--- config.mk ---
export PLATFORM = asap7
export DESIGN_NAME = apb_bus_arbiter
export DESIGN_NICKNAME = d
export VERILOG_FILES = /design/src/rtl/apb_bus_arbiter_pkg.sv /design/src/rtl/apb_bus_arbiter_rr_pick.sv /design/src/rtl/apb_bus_arbiter.sv
export SDC_FILE = /design/constraint.sdc
export NUM_CORES = 1
export LEC_CHECK = 0
export ABC_AREA = 1
export BUFFER_PORTS_ARGS = -buffer_cell BUFx4_ASAP7_75t_R
export CAP_MARGIN = 25
export CORE_MARGIN = 1
export CORE_UTILIZATION = 30
export CORNER = BC
export DETAILED_ROUTE_END_ITERATION = 12
export PLACE_DENSITY = 0.51
export SETUP_SLACK_MARGIN = 40.0
export SYNTH_ARGS = -nofsm -noshare
export SYNTH_HDL_FRONTEND = slang
export SYNTH_SLANG_ARGS = --single-unit
--- constraint.sdc ---
# times in ps, capacitances in fF
create_clock -name HCLK -period 144 [get_ports HCLK]
set_input_delay 28.8 -clock HCLK [delete_from_list [all_inputs] [get_ports HCLK]]
set_output_delay 28.8 -clock HCLK [all_outputs]
set_load 3 [all_outputs]
--- src/rtl/apb_bus_arbiter_pkg.sv ---
// Shared types and helpers for the APB bus arbiter (apb_bus_arbiter, rr_pick).
package apb_arb_pkg;

    typedef enum logic [0:0] {
        IDLE = 1'b0,
        OWN  = 1'b1
    } arb_state_e;

    localparam int MAX_REQ = 16;

    // $clog2 clamped to at least one bit so a binary index never collapses to zero width.
    function automatic int clog2_min1(input int n);
        int r;
        r = $clog2(n);
        return (r < 1) ? 1 : r;
    endfunction

endpackage

--- src/rtl/apb_bus_arbiter_rr_pick.sv ---
// Combinational rotating-priority picker: first asserted req searching upward from ptr, wrapping.
module rr_pick
    import apb_arb_pkg::*;
#(
    parameter int N  = 2,
    parameter int PW = clog2_min1(N)
) (
    input  logic [N-1:0]  req,
    input  logic [PW-1:0] ptr,
    output logic [N-1:0]  pick,
    output logic [PW-1:0] pick_id,
    output logic          any
);

    // Offset k walks the rotation order; j is the physical slot that sits at that offset.
    always_comb begin
        pick    = {N{1'b0}};
        pick_id = {PW{1'b0}};
        any     = 1'b0;
        for (int k = 0; k < N; k++) begin
            for (int j = 0; j < N; j++) begin
                if (!any && req[j] && (j == ((int'(ptr) + k) % N))) begin
                    pick[j] = 1'b1;
                    pick_id = PW'(j);
                    any     = 1'b1;
                end else begin
                    any = any;
                end
            end
        end
    end

endmodule

--- src/rtl/apb_bus_arbiter.sv ---
// Round-robin / lockable arbiter for the bridge's single APB master port.
// Define APB_ARB_WRR_EN to add per-requester weights and a credit counter.
module apb_bus_arbiter
    import apb_arb_pkg::*;
#(
    parameter int NUM_REQ  = 2,
    parameter int WEIGHT_W = 4,
    localparam int ID_W    = clog2_min1(NUM_REQ)
) (
    input  logic                        HCLK,
    input  logic                        HRESETn,
    input  logic [NUM_REQ-1:0]          req,
    input  logic [NUM_REQ-1:0]          lock,
`ifdef APB_ARB_WRR_EN
    input  logic [NUM_REQ*WEIGHT_W-1:0] weight,
`endif
    input  logic                        xfer_done,
    output logic [NUM_REQ-1:0]          gnt,
    output logic                        gnt_valid,
    output logic [ID_W-1:0]             gnt_id
);

    arb_state_e          state_r;
    logic [NUM_REQ-1:0]  gnt_r;
    logic                gnt_valid_r;
    logic [ID_W-1:0]     gnt_id_r;
    logic [ID_W-1:0]     ptr_r;
    logic [NUM_REQ-1:0]  pick_s;
    logic [ID_W-1:0]     pick_id_s;
    logic                any_s;
    logic                owner_lock_s;
    logic                owner_req_s;
    logic [ID_W-1:0]     ptr_next_s;

    rr_pick #(
        .N  (NUM_REQ),
        .PW (ID_W)
    ) u_pick (
        .req     (req),
        .ptr     (ptr_r),
        .pick    (pick_s),
        .pick_id (pick_id_s),
        .any     (any_s)
    );

    // gnt_r is one-hot on the owner, so masking avoids a variable-width bit select.
    assign owner_lock_s = |(lock & gnt_r);
    assign owner_req_s  = |(req & gnt_r);
    assign ptr_next_s   = (gnt_id_r == ID_W'(NUM_REQ - 1)) ? {ID_W{1'b0}} : (gnt_id_r + ID_W'(1));

`ifdef APB_ARB_WRR_EN
    logic [WEIGHT_W-1:0] credit_r;
    logic [WEIGHT_W-1:0] pick_wt_s;

    // Weight of the requester about to be granted; zero is promoted to one.
    always_comb begin
        pick_wt_s = WEIGHT_W'(1);
        for (int j = 0; j < NUM_REQ; j++) begin
            if (pick_s[j] && (weight[j*WEIGHT_W +: WEIGHT_W] != {WEIGHT_W{1'b0}})) begin
                pick_wt_s = weight[j*WEIGHT_W +: WEIGHT_W];
            end else begin
                pick_wt_s = pick_wt_s;
            end
        end
    end
`endif

    // Arbitration FSM: grant from IDLE, hold in OWN until a releasing xfer_done.
    always_ff @(posedge HCLK or negedge HRESETn) begin
        if (!HRESETn) begin
            state_r     <= IDLE;
            gnt_r       <= {NUM_REQ{1'b0}};
            gnt_valid_r <= 1'b0;
            gnt_id_r    <= {ID_W{1'b0}};
            ptr_r       <= {ID_W{1'b0}};
`ifdef APB_ARB_WRR_EN
            credit_r    <= {WEIGHT_W{1'b0}};
`endif
        end else begin
            case (state_r)
                IDLE: begin
                    if (any_s) begin
                        state_r     <= OWN;
                        gnt_r       <= pick_s;
                        gnt_valid_r <= 1'b1;
                        gnt_id_r    <= pick_id_s;
`ifdef APB_ARB_WRR_EN
                        credit_r    <= pick_wt_s;
`endif
                    end else begin
                        state_r <= IDLE;
                    end
                end
                OWN: begin
                    if (!xfer_done || owner_lock_s) begin
                        state_r <= OWN;
`ifdef APB_ARB_WRR_EN
                    end else if (owner_req_s && (credit_r > WEIGHT_W'(1))) begin
                        credit_r <= credit_r - WEIGHT_W'(1);
`else
                    end else if (owner_req_s && 1'b0) begin
                        state_r <= OWN;
`endif
                    end else begin
                        state_r     <= IDLE;
                        gnt_r       <= {NUM_REQ{1'b0}};
                        gnt_valid_r <= 1'b0;
                        ptr_r       <= ptr_next_s;
                    end
                end
                default: begin
                    state_r     <= IDLE;
                    gnt_r       <= {NUM_REQ{1'b0}};
                    gnt_valid_r <= 1'b0;
                end
            endcase
        end
    end

    assign gnt       = gnt_r;
    assign gnt_valid = gnt_valid_r;
    assign gnt_id    = gnt_id_r;

endmodule

Yosys cells after proc, flatten, opt, wreduce, memory -nomap -nowiden
Index checks and enable logic that the tools add are counted.
{"block": "classes", "eq_ne": 3, "n_reduce_logical": 18, "order_cmp": 0, "n_addsub": 2, "shift": 0, "n_div": 0, "n_mux": 19, "n_mul": 0, "n_bitwise": 4}
{"cell": "logical NOT 32 bit", "n": 2}
{"cell": "2-to-1 mux 1 bit", "n": 14}
{"cell": "logical AND 1 bit", "n": 7}
{"cell": "AND reduction 2 bit", "n": 3}
{"cell": "logical NOT 1 bit", "n": 4}
{"cell": "2-to-1 mux 2 bit", "n": 2}
{"cell": "inequality test 2 bit, second input constant", "n": 2}
{"cell": "one-hot mux 1 bit (2 select lines)", "n": 2}
{"cell": "one-hot mux 2 bit (2 select lines)", "n": 1}
{"cell": "adder 1 bit, second input constant", "n": 2}
{"cell": "bitwise AND 2 bit", "n": 1}
{"cell": "== test 2 bit, first input constant", "n": 1}
{"cell": "NOT 1 bit", "n": 2}
{"cell": "OR reduction 2 bit", "n": 1}
{"cell": "bitwise AND 1 bit, first input constant", "n": 1}
{"cell": "logical OR 1 bit", "n": 1}
{"block": "word_totals", "memories": 0, "out_inout_bits": 4, "word_cells": 51, "mem_bits_ro": 0, "mem_bits_rw": 0, "latchBits": 0, "regBits": 6}

Longest topological paths before layout
Gate-level depths: netlist of the first run.
{"block": "logic_depth", "depth_word": 17, "mapped_depth": 6, "ltp_nobuf": 6}

Hierarchy
Synthesis of the first run repeated with hierarchy kept, for this count alone.
{"block": "hier_totals", "hier_cells": 40, "hier_area_um2": 5.161}
{"mod": "apb_bus_arbiter", "area_each_um2": 4.505, "cells_per_inst": 33, "n_inst": 1, "seq_area_each_um2": 2.274}
{"mod": "rr_pick", "area_each_um2": 0.656, "cells_per_inst": 7, "n_inst": 1, "seq_area_each_um2": 0.000}

Worst setup path after synthesis of the first run
OpenSTA, ideal clock, no wires.
{"block": "synth_path", "path_kind": "flip-flop to flip-flop", "startpoint": "register gnt_r[0] (netlist: gnt[0])", "endpoint": "register gnt_r[0] (netlist: gnt[0])", "period_less_slack_ps": 126.0, "path_stages_with_launch": 6, "path_slack_ps": 18.0, "t_arrival_ps": 110.8, "t_required_ps": 128.7, "path_cell_list": "DFFASRHQNx1 INVx1 NAND2x2 NAND2x2 OAI21x1 OAI21x1"}
{"block": "synth_between", "elab_chain_cells": 5}
{"item": "start: declaration", "line": "apb_bus_arbiter.sv:24", "source": "logic [NUM_REQ-1:0] gnt_r;"}
{"item": "start signal: assignment", "line": "apb_bus_arbiter.sv:72", "source": "gnt_r <= {NUM_REQ{1'b0}};"}
{"item": "start signal: assignment", "line": "apb_bus_arbiter.sv:84", "source": "gnt_r <= pick_s;"}
{"item": "start signal: assignment", "line": "apb_bus_arbiter.sv:106", "source": "gnt_r <= {NUM_REQ{1'b0}};"}
{"item": "bitwise AND 2 bit", "line": "apb_bus_arbiter.sv:47", "source": "assign owner_lock_s = |(lock & gnt_r);"}
{"item": "OR reduction 2 bit", "line": "apb_bus_arbiter.sv:47"}
{"item": "logical OR 1 bit", "line": "apb_bus_arbiter.sv:95", "source": "if (!xfer_done || owner_lock_s) begin"}
{"item": "inequality test 2 bit (no source line)"}
{"item": "AND reduction 2 bit (no source line)"}
Every way passes these cells.
A chain may end at the register's enable or synchronous reset.

Worst setup path in the final report of the first run
{"block": "layout_path", "startpoint": "register state_r", "endpoint": "register gnt_r[1] (netlist: gnt[1])"}
{"block": "layout_between", "elab_chain_cells": 3, "elab_cells_between_ends": 5}
{"item": "start: declaration", "line": "apb_bus_arbiter.sv:23", "source": "arb_state_e state_r;"}
{"item": "start signal: assignment", "line": "apb_bus_arbiter.sv:71", "source": "state_r <= IDLE;"}
{"item": "start signal: assignment", "line": "apb_bus_arbiter.sv:83", "source": "state_r <= OWN;"}
{"item": "start signal: assignment", "line": "apb_bus_arbiter.sv:91", "source": "state_r <= IDLE;"}
{"item": "NOT 1 bit (no source line)"}
{"item": "inequality test 2 bit (no source line)"}
{"item": "AND reduction 2 bit (no source line)"}
Parallel ways exist; a longest one is shown, timed or not.

==> results of run 1 <==
-- power breakdown --
group / total [mW] / internal [mW] / switching (mW) / leakage (nW)
Combinational: 0.267 / 0.139 / 0.128 / 3.33
Sequential: 0.134 / 0.106 / 0.0284 / 0.694
Clock: 0.0497 / 0.0276 / 0.0220 / 0.130
Total: 0.451 / 0.272 / 0.178 / 4.15
-- Yosys cell counts (all sizes together) --
master     instances  area, um^2
AOI21              2       0.233
INV                9       0.408
AO21               2       0.175
BUF                1       0.146
TIEHI              1      0.0437
NAND2              5       0.612
AND2               1       0.146
DFFASRHQN          6        2.27
OAI21              7       0.816
-- worst max-delay path by stage --
| stage | start | endpoint | slack (ps) | cells past startpoint |
|---|---|---|---|---|
| global placement | state_r | gnt[0] | 15 | 4 |
| global route | state_r | gnt[1] | 10 | 4 |
| CTS | state_r | gnt[1] | 14 | 4 |
| floorplan | state_r | gnt[0] | 21 | 5 |
| finish | state_r | gnt[1] | 14 | 4 |
| detailed placement | state_r | gnt[1] | 14 | 4 |
-- stage by stage --
| step | cells | hold slack (ps) | worst slack (ps) | utilization (%) |
|---|---|---|---|---|
| floorplan | 39 | 11.9 | 21.3 | - |
| global placement | 77 | 30.9 | 15.0 | 45.9 |
| detailed placement | 77 | 31.2 | 13.8 | 45.9 |
| CTS | 86 | 11.2 | 13.9 | 51.5 |
| global route | 90 | 10.9 | 10.4 | 53.9 |
| finish | 90 | 11.1 | 13.7 | 53.9 |
-- placed cells by master, fill, tap and decap left out, drive strengths merged --
master,instances
BUF,24
INV,9
OAI21,7
DFFASRHQN,6
TIEHI,6
NAND2,5
AOI21,2
AO21,2
AND2,1
-- layout make-up --
cell class | instances | area [um^2] | area share, %
clock buffer | 3 | 0.219 | 2.69
timing repair buffer | 21 | 2.07 | 25.4
sequential | 6 | 2.27 | 28.0
inverter | 9 | 0.452 | 5.56
multi-input combinational | 17 | 2.04 | 25.1
tie | 6 | 0.262 | 3.23
tap | 28 | 0.816 | 10.0
-- flip-flops by register name, indices dropped and copies added (netlist names) --
name,count
gnt,2
gnt_id,1
gnt_valid,1
ptr_r,1
state_r,1
-- what timing repair did --
action / CTS / global route
hold endpoints to repair: 3 / 0
hold buffers: 1 / 0
setup endpoints to repair: 10 / 10
resized for setup: 6 / 0
setup buffers: 5 / 4
pin swaps: 1 / 0
-- routing by layer --
layer	routed length, um	global-route usage, %	vias up
M1	-	-	152
M2	32	6.32	211
M3	45	6.12	22
M4	7	1.81	11
M5	9	3.35	0
M6	0	0	0
M7	0	0	-
-- critical path, cell delays in order, from the launching register on --
cell and delay, ps:
DFFASRHQNx1_ASAP7_75t_R 56, NAND2x2_ASAP7_75t_R 15, AND2x4_ASAP7_75t_R 19, OAI21x1_ASAP7_75t_R 14, OAI21x1_ASAP7_75t_R 12
-- cell families (layout without fill, tap and decap cells) --
group | count (synthesis) | in the layout
AO/OA/AOI/OAI | 11 | 11
buffers and inverters | 10 | 33
flip-flops | 6 | 6
other | 1 | 6
AND/OR/NAND/NOR | 6 | 6
==> impl_metrics.sql, run 1 <==
INSERT INTO impl_metrics (metric_group, metric, value, unit) VALUES
('status', 'outcome', 'completed', ''),
('flow_run', 'max_cap_violations', '0', ''),
('layout', 'layout.nets', '71', ''),
('synthesis', 'ys_warn_count', '1', ''),
('setup_path', 'ff2ff_path_depth', '4', ''),
('floorplanning', 'design.die.area', '36.3', 'um^2'),
('clock_tree', 'clk-insertion-delay-late', '26', 'ps'),
('synthesis', 'post_synth_and_or_nand_nor_area_fraction', '15.6', '%'),
('floorplanning', 'floorplan.io_pins', '11', ''),
('clock_tree', 'htree_num_levels', '1', ''),
('drt', 'ant_nets', '0', ''),
('synthesis', 'combinational_family_with_the_most_area_after_synthesis', 'compound AO/OA/AOI/OAI gates', ''),
('clock_tree', 'cts-root-to-sink-buffers', '2', ''),
('clock_tree', 'tritoncts', 'done', ''),
('layout', 'antennaDiodeCount', '0', ''),
('synthesis', 'adder_and_majority_cell_fraction_of_the_synthesized_area', '0', '%'),
('floorplanning', 'fp.dieW', '6.02', 'um'),
('drt', 'via_per_inst', '4.40', ''),
('sta', 'timing.final.hold_violations', '0', ''),
('pwr', 'total_power_of_the_final_layout', '0.451', 'mW'),
('setup_path', 'r2r_end', 'gnt[1]', ''),
('synthesis', 'syn-cell-area', '4.86', 'um^2'),
('sta', 'fin_setup_tns', '0', 'ps'),
('sta', 'rsz_0062_raised_after_global_routing', 'yes', ''),
('setup_path', 'timing.critical_path.fanout_max', '4', ''),
('clock_tree', 'clock_tree.root_cell', 'BUFx2_ASAP7_75t_R', ''),
('setup_path', 'worst_ep_arrival_time', '142', 'ps'),
('setup_path', 'reg2reg_setup_slack', '14', 'ps'),
('drt', 'postRouteWirelength', '95', 'um'),
('pwr', 'cellLeakagePower', '4.15', 'nW'),
('synthesis', 'yosys_register_bits', '6', ''),
('layout', 'number_of_fill_cells_in_the_layout', '81', ''),
('synthesis', 'synth.lib_cells_used.distinct', '11', ''),
('setup_path', 'r2r-start', 'state_r', ''),
('setup_path', 'cp-start-kind', 'register', ''),
('min_path', 'hold_path.class', 'in2async', ''),
('clock_tree', 'clk_pin_slew_worst_paths', '9', 'ps'),
('placed_design', 'place_congestion', '0.479', ''),
('synthesis', 'synth.avg_cell_area', '0.143', 'um^2'),
('layout', 'area_delta_synth_final', '67.6', '%'),
('drt', 'firstDrtPassIters', '1', ''),
('grt', 'overall_routing_resource_usage', '3.52', '%'),
('synthesis', 'synth_compound_gate_area_share', '25.2', '%'),
('floorplanning', 'initial_core_util', '32.1', '%'),
('sta', 'report.final.slew_viol_count', '0', ''),
('layout', 'final_layout_size_suffix_gt1_share', '53.2', '%'),
('synthesis', 'mapped_cells', '34', ''),
('sta', 'finalSetupViolations', '0', ''),
('drt', 'residual_drc_count', '0', ''),
('floorplanning', 'core-area', '15.1', 'um^2'),
('drt', 'drt_iter0_drc', '0', ''),
('floorplanning', 'die_h', '6.02', 'um'),
('grt', 'grt_pass1_vias', '388', ''),
('sta', 'timing.max_slew.rel_slack', '86.4', '%'),
('synthesis', 'synth_seq_area_share', '46.8', '%'),
('synthesis', 'synthXorXnorAreaFrac', '0', '%'),
('pwr', 'ratio_of_total_power_to_cell_area', '55400', 'nW/um^2'),
('sta', 'layout_min_cycle_time', '130', 'ps'),
('placed_design', 'buffers_on_ports', '10', ''),
('drt', 'vias', '396', ''),
('placed_design', 'dp_hpwl', '74.2', 'um'),
('clock_tree', 'numCtsBuffers', '3', ''),
('drt', 'routedWlPerCell', '1.06', 'um'),
('sta', 'period_share', '90.5', '%'),
('placed_design', 'place_area', '6.94', 'um^2'),
('setup_path', 'required', '156', 'ps'),
('setup_path', 'crit_type', 'reg2reg', ''),
('layout', 'fin_area', '8.14', 'um^2'),
('floorplanning', 'std_cell_rows', '14', ''),
('sta', 'worstMarginPinSlew', '43.6', 'ps'),
('grt', 'grt_start_max_net_pins', '7', ''),
('setup_path', 'worst_setup_path_end_kind', 'register', ''),
('sta', 'maxClockFrequency', '7.68', 'GHz'),
('grt', 'wire_length_of_the_first_global_routing_pass', '147', 'um'),
('pwr', 'peakVddDrop', '9.29', 'mV'),
('grt', 'globalRoute.totalOverflow', '0', ''),
('clock_tree', 'cts_num_sinks', '6', ''),
('sta', 'worst_clock_skew', '1.20', 'ps');
(Power assumes the default switching activity.)
==> run 2, diff against run 1 <==
--- a/config.mk
+++ b/config.mk
@@ -12,7 +12,7 @@
 export CORE_UTILIZATION = 30
 export CORNER = BC
 export DETAILED_ROUTE_END_ITERATION = 12
-export PLACE_DENSITY = 0.51
+export PLACE_DENSITY = 0.5
 export SETUP_SLACK_MARGIN = 40.0
 export SYNTH_ARGS = -nofsm -noshare
 export SYNTH_HDL_FRONTEND = slang
==> impl_metrics.sql, run 2 (synthesis results as in run 1) <==
INSERT INTO impl_metrics (metric_group, metric, value, unit) VALUES
('status', 'outcome', 'completed', ''),
('sta', 'period_share', '88.6', '%'),
('floorplanning', 'floorplan.io_pins', '11', ''),
('sta', 'timing.final.hold_violations', '0', ''),
('clock_tree', 'cts-root-to-sink-buffers', '2', ''),
('pwr', 'peakVddDrop', '7.52', 'mV'),
('sta', 'timing.max_slew.rel_slack', '86.6', '%'),
('drt', 'via_per_inst', '4.08', ''),
('sta', 'worstMarginPinSlew', '42.8', 'ps'),
('clock_tree', 'htree_num_levels', '1', ''),
('sta', 'maxClockFrequency', '7.84', 'GHz'),
('setup_path', 'required', '156', 'ps'),
('drt', 'drt_iter0_drc', '1', ''),
('setup_path', 'critPathMostFrequentCell', 'OAI21x1_ASAP7_75t_R', ''),
('setup_path', 'critPathSlowestCell', 'DFFASRHQNx1_ASAP7_75t_R', ''),
('layout', 'final_layout_size_suffix_gt1_share', '51.7', '%'),
('floorplanning', 'std_cell_rows', '14', ''),
('placed_design', 'post-place-ws', '14.0', 'ps'),
('flow_run', 'max_cap_violations', '0', ''),
('setup_path', 'critical_path.top_delay_family', 'flip-flops', ''),
('pwr', 'cellLeakagePower', '4.00', 'nW'),
('drt', 'postRouteWirelength', '83', 'um'),
('setup_path', 'timing.critical_path.fanout_max', '3', ''),
('setup_path', 'worst_setup_path_end_kind', 'register', ''),
('layout', 'most_common_cell_after_layout_fill_and_taps_aside', 'BUFx3_ASAP7_75t_R', ''),
('grt', 'overall_routing_resource_usage', '3.50', '%'),
('setup_path', 'worst_ep_arrival_time', '140', 'ps'),
('floorplanning', 'core-area', '15.1', 'um^2'),
('sta', 'worst_clock_skew', '0.888', 'ps'),
('setup_path', 'max_stage_delay', '56', 'ps'),
('floorplanning', 'initial_core_util', '32.1', '%'),
('floorplanning', 'design.die.area', '36.3', 'um^2'),
('layout', 'layoutNonFillerInstCount', '88', ''),
('sta', 'final.setup.worst_slack', '16.4', 'ps'),
('setup_path', 'r2r_end', 'gnt[0]', ''),
('layout', 'layout.nets', '69', ''),
('setup_path', 'crit_type', 'reg2reg', ''),
('drt', 'routedWlPerCell', '0.943', 'um'),
('min_path', 'hold_path.class', 'in2async', ''),
('clock_tree', 'tritoncts', 'done', ''),
('drt', 'ant_nets', '0', ''),
('placed_design', 'dpl.cell_count', '77', ''),
('pwr', 'ratio_of_total_power_to_cell_area', '54700', 'nW/um^2'),
('placed_design', 'buffers_on_ports', '10', ''),
('drt', 'vias', '359', ''),
('layout', 'area_delta_synth_final', '64.3', '%'),
('layout', 'antennaDiodeCount', '0', ''),
('placed_design', 'place_congestion', '0.469', ''),
('clock_tree', 'clk-insertion-delay-late', '26', 'ps'),
('grt', 'grt_pass1_vias', '361', ''),
('drt', 'firstDrtPassIters', '2', ''),
('setup_path', 'r2r-start', 'state_r', ''),
('floorplanning', 'die_h', '6.02', 'um'),
('drt', 'detailroute.wirelength.m4', '7', 'um'),
('clock_tree', 'cts_num_sinks', '6', ''),
('sta', 'fin_setup_tns', '0', 'ps'),
('layout', 'final_cell_mix', 'BUFx3_ASAP7_75t_R (8), OAI21x1_ASAP7_75t_R (7), DFFASRHQNx1_ASAP7_75t_R (6), TIEHIx1_ASAP7_75t_R (6), BUFx4_ASAP7_75t_R (6)', ''),
('grt', 'wire_length_of_the_first_global_routing_pass', '149', 'um'),
('grt', 'grt_start_max_net_pins', '7', ''),
('clock_tree', 'clk_pin_slew_worst_paths', '9', 'ps'),
('sta', 'finalSetupViolations', '0', ''),
('placed_design', 'dp_hpwl', '72.4', 'um'),
('clock_tree', 'clock_tree.root_cell', 'BUFx2_ASAP7_75t_R', ''),
('setup_path', 'worstSetupPathDepth', '4', ''),
('sta', 'rsz_0062_raised_after_global_routing', 'yes', ''),
('pwr', 'total_power_of_the_final_layout', '0.436', 'mW'),
('placed_design', 'place_area', '6.94', 'um^2'),
('clock_tree', 'numCtsBuffers', '3', ''),
('setup_path', 'cp-start-kind', 'register', ''),
('setup_path', 'ff2ff_path_depth', '4', ''),
('layout', 'largest_register_ffs', '2', ''),
('layout', 'number_of_fill_cells_in_the_layout', '85', ''),
('sta', 'layout_min_cycle_time', '128', 'ps'),
('setup_path', 'critical_path_buf_inv_count', '0', ''),
('drt', 'detailed_routing_wirelength_on_m2', '27', 'um'),
('layout', 'fin_area', '7.98', 'um^2'),
('drt', 'residual_drc_count', '0', ''),
('drt', 'm3RoutedLength', '38', 'um'),
('floorplanning', 'fp.dieW', '6.02', 'um'),
('sta', 'report.final.slew_viol_count', '0', ''),
('setup_path', 'crit_chain', 'NAND2x2 > AND2x4 > OAI21x1 > OAI21x1', ''),
('grt', 'globalRoute.totalOverflow', '0', ''),
('setup_path', 'reg2reg_setup_slack', '16', 'ps');
## run 2: changes by cell type in the layout (fill, tap and decap cells not counted)
cell,previous run,this run
BUFx3_ASAP7_75t_R,10,8
BUFx4_ASAP7_75t_R,7,6
BUFx4f_ASAP7_75t_R,1,2
## run 2: worst max-delay path by stage
stage           endpoint    start
2_1_floorplan     gnt[0]  state_r
3_5_place_dp      gnt[0]  state_r
5_1_grt            ptr_r   gnt[0]
3_3_place_gp   gnt_valid  state_r
4_1_cts           gnt[0]  state_r
6_report          gnt[0]  state_r
## run 2: what timing repair did
item,CTS,global route
endpoints found under the hold margin,0,6
hold buffers,0,1
resized for setup,6,1
pin swaps,2,3
setup buffers,7,0
endpoints found under the setup margin,10,10
## run 2: report_power, final
group	total, mW	switching [mW]	internal [mW]	leakage [nW]
Clock	0.0486	0.0210	0.0276	0.130
Combinational	0.255	0.126	0.129	3.18
Sequential	0.133	0.0273	0.106	0.694
Total	0.436	0.174	0.262	4.00
## run 2: layer usage
layer,vias up,share of wire (%),GRT usage (%)
M7,-,0,0
M6,0,0,0
M5,0,12,4.09
M4,11,8.4,1.09
M3,16,46,5.85
M2,184,33,6.54
M1,148,-,-
## run 2: cell type report
type	count	area [um^2]	area share, %
Tie cell	6	0.262	3.29
Inverter	9	0.452	5.67
Multi-Input combinational cell	17	2.04	25.6
Clock buffer	3	0.219	2.74
Sequential cell	6	2.27	28.5
Tap cell	28	0.816	10.2
Timing Repair Buffer	19	1.91	23.9
## run 2: through the flow
| step | utilization (%) | hold WS, ps |
|---|---|---|
| 3_5_place_dp | 45.9 | 30.4 |
| 6_report | 52.8 | 11.4 |
| 3_3_place_gp | 45.9 | 30.3 |
| 4_1_cts | 52.2 | 0.0911 |
| 5_1_grt | 52.8 | 10.8 |
| 2_1_floorplan | - | 11.9 |
